## src/rtl/jpeg_bitpacker.sv

```systemverilog
// JPEG entropy-coded segment bit packer: MSB-first code accumulation, byte output, flush padding with 1s.
// Define JPEG_BYTE_STUFF_EN to insert a 0x00 byte after every emitted 0xFF.
module jpeg_bitpacker #(
  parameter int ACC_W  = 32,
  parameter int CODE_W = 16
) (
  input  logic              clock,
  input  logic              reset_n,
  input  logic              code_valid,
  output logic              code_ready,
  input  logic [CODE_W-1:0] code_bits,
  input  logic [4:0]        code_length,
  input  logic              flush,
  output logic              byte_valid,
  input  logic              byte_ready,
  output logic [7:0]        byte_data,
  output logic              flush_done,
  output logic [31:0]       byte_count
);

  localparam int CNT_W = $clog2(ACC_W + 1);
`ifdef JPEG_BYTE_STUFF_EN
  localparam bit STUFF_EN = 1'b1;
`else
  localparam bit STUFF_EN = 1'b0;
`endif

  typedef enum logic [1:0] {RUN, FLUSH, DONE} state_t;

  state_t            state_q, state_d;
  logic [ACC_W-1:0]  acc_q, acc_d;
  logic [CNT_W-1:0]  cnt_q, cnt_d;
  logic              stuff_q, stuff_d;
  logic              byte_valid_q, byte_valid_d;
  logic [7:0]        byte_data_q, byte_data_d;
  logic [31:0]       byte_count_q, byte_count_d;

  logic [CNT_W-1:0]  len;
  logic [CODE_W-1:0] code_masked;
  logic              push, out_load, pop;
  logic [ACC_W-1:0]  acc_base;
  logic [CNT_W-1:0]  cnt_base;
  logic [7:0]        top_byte;

  assign code_ready = (state_q == RUN) && (cnt_q <= CNT_W'(ACC_W - CODE_W)) && reset_n;

  always_comb begin
    if (int'(code_length) > CODE_W) len = CNT_W'(CODE_W);
    else                            len = CNT_W'(code_length);
    code_masked = code_bits & ~({CODE_W{1'b1}} << len);
  end

  always_comb begin
    state_d      = state_q;
    stuff_d      = stuff_q;
    byte_valid_d = byte_valid_q;
    byte_data_d  = byte_data_q;
    byte_count_d = byte_count_q + 32'(byte_valid_q && byte_ready);
    flush_done   = 1'b0;
    top_byte     = acc_q[ACC_W-1 -: 8];
    push         = code_valid && code_ready;
    out_load     = !byte_valid_q || byte_ready;
    pop          = out_load && !stuff_q && (cnt_q >= CNT_W'(8));

    if (out_load) begin
      if (stuff_q) begin
        byte_valid_d = 1'b1;
        byte_data_d  = '0;
        stuff_d      = 1'b0;
      end else if (pop) begin
        byte_valid_d = 1'b1;
        byte_data_d  = top_byte;
        stuff_d      = STUFF_EN && (top_byte == 8'hFF);
      end else begin
        byte_valid_d = 1'b0;
      end
    end

    // Pop is applied first so the incoming code lands directly below the surviving bits.
    acc_base = pop ? (acc_q << 8) : acc_q;
    cnt_base = pop ? (cnt_q - CNT_W'(8)) : cnt_q;
    acc_d    = acc_base;
    cnt_d    = cnt_base;
    if (push) begin
      acc_d = acc_base | (ACC_W'(code_masked) << (CNT_W'(ACC_W) - cnt_base - len));
      cnt_d = cnt_base + len;
    end

    unique case (state_q)
      RUN: begin
        if (flush) state_d = FLUSH;
      end
      FLUSH: begin
        // Bits below cnt are always zero, so OR-ing the pad mask fills only the invalid tail.
        if ((cnt_q != '0) && (cnt_q < CNT_W'(8)) && !stuff_q) begin
          acc_d[ACC_W-1 -: 8] = top_byte | (8'hFF >> cnt_q);
          cnt_d               = CNT_W'(8);
        end
        if ((cnt_q == '0) && !stuff_q && !byte_valid_q) state_d = DONE;
      end
      DONE: begin
        flush_done = 1'b1;
        state_d    = RUN;
      end
      default: state_d = RUN;
    endcase
  end

  always_ff @(posedge clock or negedge reset_n) begin
    if (!reset_n) begin
      state_q      <= RUN;
      acc_q        <= '0;
      cnt_q        <= '0;
      stuff_q      <= 1'b0;
      byte_valid_q <= 1'b0;
      byte_data_q  <= '0;
      byte_count_q <= '0;
    end else begin
      state_q      <= state_d;
      acc_q        <= acc_d;
      cnt_q        <= cnt_d;
      stuff_q      <= stuff_d;
      byte_valid_q <= byte_valid_d;
      byte_data_q  <= byte_data_d;
      byte_count_q <= byte_count_d;
    end
  end

  assign byte_valid = byte_valid_q;
  assign byte_data  = byte_data_q;
  assign byte_count = byte_count_q;

endmodule

```

## config.mk

```make
export PLATFORM = ihp-sg13g2
export DESIGN_NAME = jpeg_bitpacker
export DESIGN_NICKNAME = d
export VERILOG_FILES = /design/src/rtl/jpeg_bitpacker.sv
export SDC_FILE = /design/constraint.sdc
export NUM_CORES = 1
export LEC_CHECK = 0
export BUFFER_PORTS_ARGS = -buffer_cell sg13g2_buf_2
export CORE_UTILIZATION = 64
export CTS_CLUSTER_DIAMETER = 100
export DETAILED_ROUTE_END_ITERATION = 16
export PLACE_DENSITY = 0.88
export SYNTH_ARGS = -nofsm -noshare
export SYNTH_HDL_FRONTEND = slang
export SYNTH_SLANG_ARGS = --single-unit
export TNS_END_PERCENT = 30
```

## constraint.sdc

```tcl
create_clock -name clock -period 5.5 [get_ports clock]
set_input_delay 0.55 -clock clock [delete_from_list [all_inputs] [get_ports clock]]
set_output_delay 0.55 -clock clock [all_outputs]
set_load 0.1 [all_outputs]
```

## ihp-sg13g2_excerpts/config.mk

```make
# Excerpt of ihp-sg13g2/config.mk
# A value set with ?= is a default, which the design's own settings replace.
export DONT_USE_CELLS += \
sg13g2_lgcp_1 \
sg13g2_sighold \
sg13g2_slgcp_1 \
sg13g2_dfrbp_2
export MIN_ROUTING_LAYER    ?= Metal2
export MAX_ROUTING_LAYER    ?= Metal5
```

## ihp-sg13g2_excerpts/tech.lef

```lef
# Excerpt of ihp-sg13g2/lef/sg13g2_tech.lef
LAYER Metal1
  TYPE ROUTING ;
  DIRECTION HORIZONTAL ;
  PITCH 0.42 ;
  WIDTH 0.16 ;
END Metal1
LAYER Metal2
  TYPE ROUTING ;
  DIRECTION VERTICAL ;
  PITCH 0.48 ;
  WIDTH 0.20 ;
END Metal2
LAYER Metal3
  TYPE ROUTING ;
  DIRECTION HORIZONTAL ;
  PITCH 0.42 ;
  WIDTH 0.20 ;
END Metal3
LAYER Metal4
  TYPE ROUTING ;
  DIRECTION VERTICAL ;
  PITCH 0.48 ;
  WIDTH 0.20 ;
END Metal4
LAYER Metal5
  TYPE ROUTING ;
  DIRECTION HORIZONTAL ;
  PITCH 0.42 ;
  WIDTH 0.20 ;
END Metal5
# Excerpt of ihp-sg13g2/lef/sg13g2_stdcell.lef
SITE CoreSite
  CLASS CORE ;
  SIZE 0.48 BY 3.78 ;
END CoreSite
```

## ihp-sg13g2_excerpts/setRC.tcl

```tcl
# Excerpt of ihp-sg13g2/setRC.tcl
# kohm/um and pF/um, for estimates until the routed wires are extracted.
set_layer_rc -layer Metal2 -resistance 2.53519E-03 -capacitance 1.69121E-04
set_layer_rc -layer Metal3 -resistance 1.54329E-03 -capacitance 1.82832E-04
set_layer_rc -layer Metal4 -resistance 6.31424E-04 -capacitance 1.66454E-04
set_layer_rc -layer Metal5 -resistance 6.84051E-04 -capacitance 8.57431E-05
set_wire_rc -signal -resistance 2.07259E-03 -capacitance 1.73072E-04
set_wire_rc -clock -resistance 2.48603E-03 -capacitance 1.44812E-04
```

## ihp-sg13g2_excerpts/cells.lib

```liberty
/* Parts of the Liberty data used for synthesis and timing (excerpt, values as in the source). It
   holds, for a selection of cell families, the type with the most total area after synthesis. It
   also covers part of the worst setup path after layout. Delay tables are given for some arcs of
   that path, cut to the rows and columns near its slews and loads. Where several tables fit an
   arc's edges, the slowest sets its delay; tables that set no delay on this path are left out.
   Further tables are examples, with their first few index points only. Other cells, attributes and
   tables are omitted. */
/* ihp-sg13g2/lib/sg13g2_stdcell_typ_1p20V_25C.lib */
library (sg13g2_stdcell_typ_1p20V_25C) {
  delay_model : table_lookup;
  capacitive_load_unit (1,pf);
  leakage_power_unit : "1pW";
  time_unit : "1ns";
  voltage_unit : "1V";
  nom_temperature : 25;
  nom_voltage : 1.2;
  operating_conditions (sg13g2_stdcell_typ_1p20V_25C) {
    process : 1;
    temperature : 25;
    voltage : 1.2;
  }
  lu_table_template (TIMING_DELAY_7x7ds1) {
    variable_1 : input_net_transition;
    variable_2 : total_output_net_capacitance;
  }
  power_lut_template (passive_POWER_7x1ds1) {
    variable_1 : input_transition_time;
  }
  cell (sg13g2_a221oi_1) {
    area : 14.5152;
    pin (Y) {
      direction : "output";
      function : "!((A1*A2)+(B1*B2)+C1)";
      timing () {
        related_pin : "B2";
        timing_sense : negative_unate;
        timing_type : combinational;
        when : "(A1 * !A2 * B1 * !C1)";
        cell_rise (TIMING_DELAY_7x7ds1) {
          index_1 ("0.0186, 0.0966");
          index_2 ("0.001, 0.0234");
          values ( \
            "0.107336, 0.3069", \
            "0.136267, 0.33759" \
          );
        }
      }
    }
    pin (A1) {
      direction : "input";
      capacitance : 0.00296655;
    }
    pin (A2) {
      direction : "input";
      capacitance : 0.00300247;
    }
    pin (B1) {
      direction : "input";
      capacitance : 0.00292453;
    }
    pin (B2) {
      direction : "input";
      capacitance : 0.00302059;
    }
    pin (C1) {
      direction : "input";
      capacitance : 0.0028559;
    }
  }
  cell (sg13g2_buf_2) {
    area : 9.072;
    pin (X) {
      direction : "output";
      function : "A";
      timing () {
        related_pin : "A";
        timing_sense : positive_unate;
        timing_type : combinational;
        cell_rise (TIMING_DELAY_7x7ds1) {
          index_1 ("0.0186, 0.0966, 0.174");
          index_2 ("0.001, 0.0468");
          values ( \
            "0.0560683, 0.126202", \
            "0.0935084, 0.164723", \
            "0.117733, 0.190429" \
          );
        }
      }
    }
    pin (A) {
      direction : "input";
      capacitance : 0.00261926;
    }
  }
  cell (sg13g2_dfrbpq_1) {
    area : 48.9888;
    cell_leakage_power : 510.516;
    pin (Q) {
      direction : "output";
      function : "IQ";
    }
    pin (CLK) {
      direction : "input";
      capacitance : 0.00276968;
      internal_power () {
        rise_power (passive_POWER_7x1ds1) {
          index_1 ("0.0186, 0.0966, 0.174");
          values ( \
            "0.0110468, 0.0106605, 0.0106869" \
          );
        }
      }
    }
    pin (D) {
      direction : "input";
      capacitance : 0.00141962;
    }
    pin (RESET_B) {
      direction : "input";
      capacitance : 0.00508666;
    }
    ff (IQ,IQN) {
      clear : "RESET_B'";
      clocked_on : "CLK";
      next_state : "D";
    }
  }
  cell (sg13g2_mux2_1) {
    area : 18.144;
    cell_leakage_power : 246.339;
    pin (X) {
      direction : "output";
      function : "(!S*A0)+(S*A1)";
      timing () {
        related_pin : "A0";
        timing_sense : positive_unate;
        timing_type : combinational;
        cell_fall (TIMING_DELAY_7x7ds1) {
          index_1 ("0.0186, 0.0966, 0.174");
          index_2 ("0.001, 0.0234, 0.039");
          values ( \
            "0.0971854, 0.171616, 0.209093", \
            "0.128783, 0.204304, 0.241968", \
            "0.152721, 0.23051, 0.268471" \
          );
        }
      }
    }
    pin (A0) {
      direction : "input";
      capacitance : 0.00278055;
    }
    pin (A1) {
      direction : "input";
      capacitance : 0.00288461;
    }
    pin (S) {
      direction : "input";
      capacitance : 0.00505031;
    }
  }
  cell (sg13g2_nand2_1) {
    area : 7.2576;
    cell_leakage_power : 81.2456;
    pin (Y) {
      direction : "output";
      function : "!(A*B)";
    }
    pin (A) {
      direction : "input";
      capacitance : 0.00288593;
    }
    pin (B) {
      direction : "input";
      capacitance : 0.00297812;
    }
  }
  cell (sg13g2_o21ai_1) {
    area : 9.072;
    cell_leakage_power : 126.64;
    pin (Y) {
      direction : "output";
      function : "!((A1+A2)*B1)";
      timing () {
        related_pin : "B1";
        timing_sense : negative_unate;
        timing_type : combinational;
        when : "(!A1 * A2)";
        cell_fall (TIMING_DELAY_7x7ds1) {
          index_1 ("0.0966, 0.174");
          index_2 ("0.001, 0.0234");
          values ( \
            "0.0513187, 0.164905", \
            "0.0623565, 0.198658" \
          );
        }
      }
    }
    pin (A1) {
      direction : "input";
      capacitance : 0.00337155;
    }
    pin (A2) {
      direction : "input";
      capacitance : 0.0033406;
    }
    pin (B1) {
      direction : "input";
      capacitance : 0.00320963;
    }
  }
  cell (sg13g2_xnor2_1) {
    area : 14.5152;
    cell_leakage_power : 194.767;
    pin (Y) {
      direction : "output";
      function : "!(A^B)";
    }
    pin (A) {
      direction : "input";
      capacitance : 0.00562179;
    }
    pin (B) {
      direction : "input";
      capacitance : 0.00508831;
    }
  }
}
```

== The excerpt's cells in the synthesized netlist ==
{| class="wikitable"
|+ Cells by type
! library cell !! number !! total area (um^2)
|-
| dfrbpq_1 || 81 || 3968.1
|-
| mux2_1 || 54 || 979.8
|-
| xnor2_1 || 37 || 537.1
|-
| nand2_1 || 65 || 471.7
|-
| o21ai_1 || 49 || 444.5
|-
| a221oi_1 || 25 || 362.9
|-
| buf_2 || 5 || 45.4
|-
| types not in the excerpt (25) || 318 || 2951.5
|-
| total || 634 || 9760.9
|}

== Slew, load and delay along the final worst setup path ==
With extracted wires. A load is pins plus wire; the timer also models wire resistance, so a delay can differ from the table's value at that load.

* Kind: in2reg
* Arrival at the input port: 0.5500 ns

{| class="wikitable"
|+ Arcs
! library cell !! arc !! edges !! input wire delay (ns) !! input slew (ns) !! fanout !! load (pF) !! arc delay (ns)
|-
| buf_2 || A to X || rise to rise || 0.0000 || 0.0001 || 6 || 0.0331 || 0.0959
|-
| buf_1 || A to X || rise to rise || 0.0006 || 0.0761 || 7 || 0.0291 || 0.1562
|-
| nor2b_1 || B_N to Y || rise to rise || 0.0000 || 0.1246 || 5 || 0.0266 || 0.2632
|-
| xnor2_1 || B to Y || rise to rise || 0.0003 || 0.2316 || 8 || 0.0424 || 0.3865
|-
| mux2_1 || S to X || rise to fall || 0.0008 || 0.3790 || 1 || 0.0039 || 0.2394
|-
| a21o_1 || A2 to X || fall to fall || 0.0000 || 0.0379 || 2 || 0.0120 || 0.1399
|-
| mux2_1 || A0 to X || fall to fall || 0.0002 || 0.0533 || 2 || 0.0083 || 0.1355
|-
| mux2_1 || A0 to X || fall to fall || 0.0001 || 0.0511 || 2 || 0.0096 || 0.1390
|-
| a21o_1 || A2 to X || fall to fall || 0.0000 || 0.0529 || 1 || 0.0130 || 0.1489
|-
| a221oi_1 || B2 to Y || fall to rise || 0.0004 || 0.0561 || 1 || 0.0075 || 0.1790
|-
| o21ai_1 || B1 to Y || rise to fall || 0.0001 || 0.1583 || 1 || 0.0047 || 0.0819
|}

* Arrival: 2.5180 ns
* Data required time: 5.7061 ns
* Path slack: 3.1881 ns

==> key figures <==
Run status
  – Status: complete, but fails checks
  – Failing checks: fanout limit

Power and ir drop
  – Final Power: 2.75 mW
  – Worst VDD drop: 7740 uV
  – Pleak: 320 nW
  – Pwr/cell area: 253 nW/um^2

Yosys
  – Synth Instances: 634
  – Post-synthesis xor/xnor area fraction: 0.0744
  – Synthesized area per cell: 15.4 sq um
  – Net Count, Synth: 660
  – Post-synth top flop: dfrbpq_1
  – Post-synthesis mux area share: 0.100
  – Distinct cells, synth: 32
  – #FFs+latches synth: 81
  – Largest family of logic cells by synthesized area: simple AND/OR/NAND/NOR gates
  – Compound-Gate Fraction of Synth Area: 0.142
  – YS warnings: 1
  – Netlist Area Pre-Place: 9760 sq um
  – Post-synthesis simple-gate area fraction: 0.222
  – Sequential area share after synthesis: 0.407

Clock network
  – Clock-pin transition on the worst setup and hold timing paths: 0.04 ns
  – Post_cts resized: 0
  – CTS tree: done
  – Clk sinks: 81
  – Post-CTS setup buffer count: 0
  – Hold_buf cts: 0
  – Worst skew pair latency: 0.33 ns
  – CTS Root Cell: buf_4
  – Max Root-Sink Buffers: 2
  – H-tree Lvls: 4
  – CTS buffer count: 17

Routing
  – Metal3 wire length: 8400 um
  – Via density: 6.83
  – Vias: 5061
  – Avg WL per Cell: 26.6 um
  – Detail Route Antenna Nets: 0
  – DRC errors left: 0
  – WL Metal2: 10200 um
  – Metal4 routed WL: 1160 um
  – DRT Wirelength: 19700 um
  – DRT Pass-1 Iters: 5
  – Initial DRC Count: 409

Critical path
  – Crit path buf inv count: 2
  – Most common cell on crit path: mux2_1
  – Crit path DAT: 2.52 ns
  – R2r startpoint: byte_valid
  – Setup slack, reg-to-reg: 3.20 ns
  – Crit-path cells: buf_2, buf_1, nor2b_1, xnor2_1, mux2_1, a21o_1, mux2_1, mux2_1, a21o_1, a221oi_1, o21ai_1
  – Crit path kind: in2reg
  – CP Capture Type: register
  – Crit path largest cell delay: 0.39 ns
  – Crit path max fanout: 8
  – Worst R2R Path Depth: 10
  – Worst setup endpoint: acc_q[19]
  – Cell at the slowest stage of the critical path: xnor2_1
  – CP startpoint kind: input port
  – Reg2reg end: acc_q[16]
  – Required time of the worst setup path: 5.71 ns
  – Crit path depth: 11
  – Critical Path Source: code_length[0]
  – Crit-path leading delay family: compound AO/OA/AOI/OAI gates

Floorplan
  – Die footprint: 25100 sq um
  – Total core area: 14900 sq um
  – IO Pins: 69
  – Die span in y: 159 um
  – # Taps: 0
  – Rows: 32
  – Initial Utilization: 0.657
  – Die X: 159 um

Timing
  – Unrepaired setup endpoints after global routing: no
  – Max Slew Vio Count: 0
  – Clk_skew: 0.00521 ns
  – Finish-stage setup viols: 0
  – Period utilization: 0.420
  – Tightest Pin Transition: 0.379 ns
  – Max Fclk: 0.433 GHz
  – Slew headroom: 0.849
  – Max-fanout violation count: 1
  – Tmin final: 2.31 ns
  – Fin Setup TNS: 0 ns
  – Final Hold Viols: 0

GRT
  – Vias in the first global route: 4948
  – Gr usage total: 0.107
  – First-pass GRT wire length: 32400 um
  – GR Util Metal3: 0.155
  – Grt total ovfl: 0
  – Metal4 Usage GRT: 0.00143
  – Initial antenna violation count: 0
  – Busiest grt layer: Metal2
  – Largest net degree at the start of global routing: 17
  – Metal2 global-route usage: 0.289

Finish
  – Share of layout cells above drive strength 1: 0.119
  – Non-filler cells, final: 741
  – Syn-to-layout area delta: 11.2%
  – Final core utilization: 0.730
  – Post-route cell area: 10900 sq um
  – Layout Nets: 754
  – # diodes: 0

Placement
  – Port buffer count: 68
  – Post-DP HPWL: 15300 um
  – Final GP Congestion: 0.531
  – Dpl cells: 709
  – Post-Place Cell Area: 10400 sq um

Job
  – # Max-Cap Violations: 0

Hold path
  – Tightest Hold Check Type: reg2reg
## metrics by stage
step	setup WS, ns	hold WS (ns)
floorplan	2.28	0.253
global placement	2.94	0.269
detailed placement	2.90	0.274
CTS	3.24	0.286
global route	3.01	0.304
finish	3.19	0.283
## layout make-up
cell class / instances / area, sq um
multi-input cells: 477 / 5260
inverters: 36 / 196
clock inverters: 15 / 81.6
flip-flops and latches: 81 / 3970
fillers: 659 / 4010
repair buffers: 115 / 958
clock buffers: 17 / 392
## Yosys cell counts (5+ instances only)
library cell	instances	area, sq um
xnor2_1	37	537
dfrbpq_1	81	3970
nor2_1	46	334
nand4_1	5	54.4
nor3_1	7	63.5
or2_1	11	99.8
a22oi_1	14	152
and2_1	33	299
nand3_1	16	145
nand2b_1	16	145
and4_1	9	131
xor2_1	13	189
buf_2	5	45.4
nor2b_1	13	118
a21o_1	17	216
and3_1	10	127
a21oi_1	22	200
o21ai_1	49	445
inv_1	36	196
mux2_1	54	980
a221oi_1	25	363
buf_1	32	232
nand2_1	65	472
## per-layer routing
| metal | part of all wire | vias to the layer above |
|---|---|---|
| Metal1 | - | 2451 |
| Metal2 | 0.51 | 2375 |
| Metal3 | 0.43 | 233 |
| Metal4 | 0.059 | 2 |
| Metal5 | 0.00086 | - |
## state kept, by name, summed over array words and instances, names as in the netlist
register and flops:
byte_valid 1, state_q 2, cnt_q 6, byte_data 8, acc_q 32, byte_count 32
## cell usage in the layout (no fill, tap or decap), drive strengths merged, types with 5 or more instances in the layout
master	Yosys	routed
and4	9	9
a21o	17	17
and3	10	10
xor2	13	13
nor2	47	47
nand2	65	65
a21oi	23	23
a221oi	25	25
o21ai	49	49
a22oi	14	14
mux2	54	54
nor2b	13	13
nor3	8	8
nand2b	16	16
nand4	5	5
buf	40	132
nand3	16	16
xnor2	37	37
dfrbpq	81	81
or2	11	11
and2	33	33
inv	36	51
## cells by family (layout without fill, tap and decap cells)
logic type	Yosys count	after routing
mux	54	54
buf+inv	76	183
flops	81	81
simple gates	245	245
xor+xnor	50	50
compound gates	128	128
## power by group
group | switching [mW] | total, mW | internal [mW]
combinational | 0.774 | 1.26 | 0.489
clock | 0.166 | 0.393 | 0.227
sequential | 0.0738 | 1.09 | 1.02
## worst min path at each step
stage              startpoint        endpoint  slack [ns]  depth (start not counted)
6_report       byte_count[31]  byte_count[31]        0.28                          1
5_1_grt        byte_count[31]  byte_count[31]        0.30                          1
4_1_cts              acc_q[5]        acc_q[5]        0.29                          2
3_5_place_dp   byte_count[31]  byte_count[31]        0.27                          1
3_3_place_gp       state_q[1]      state_q[0]        0.27                          1
2_1_floorplan      state_q[1]      state_q[0]        0.25                          1
Power figures use the tool's default switching activity.
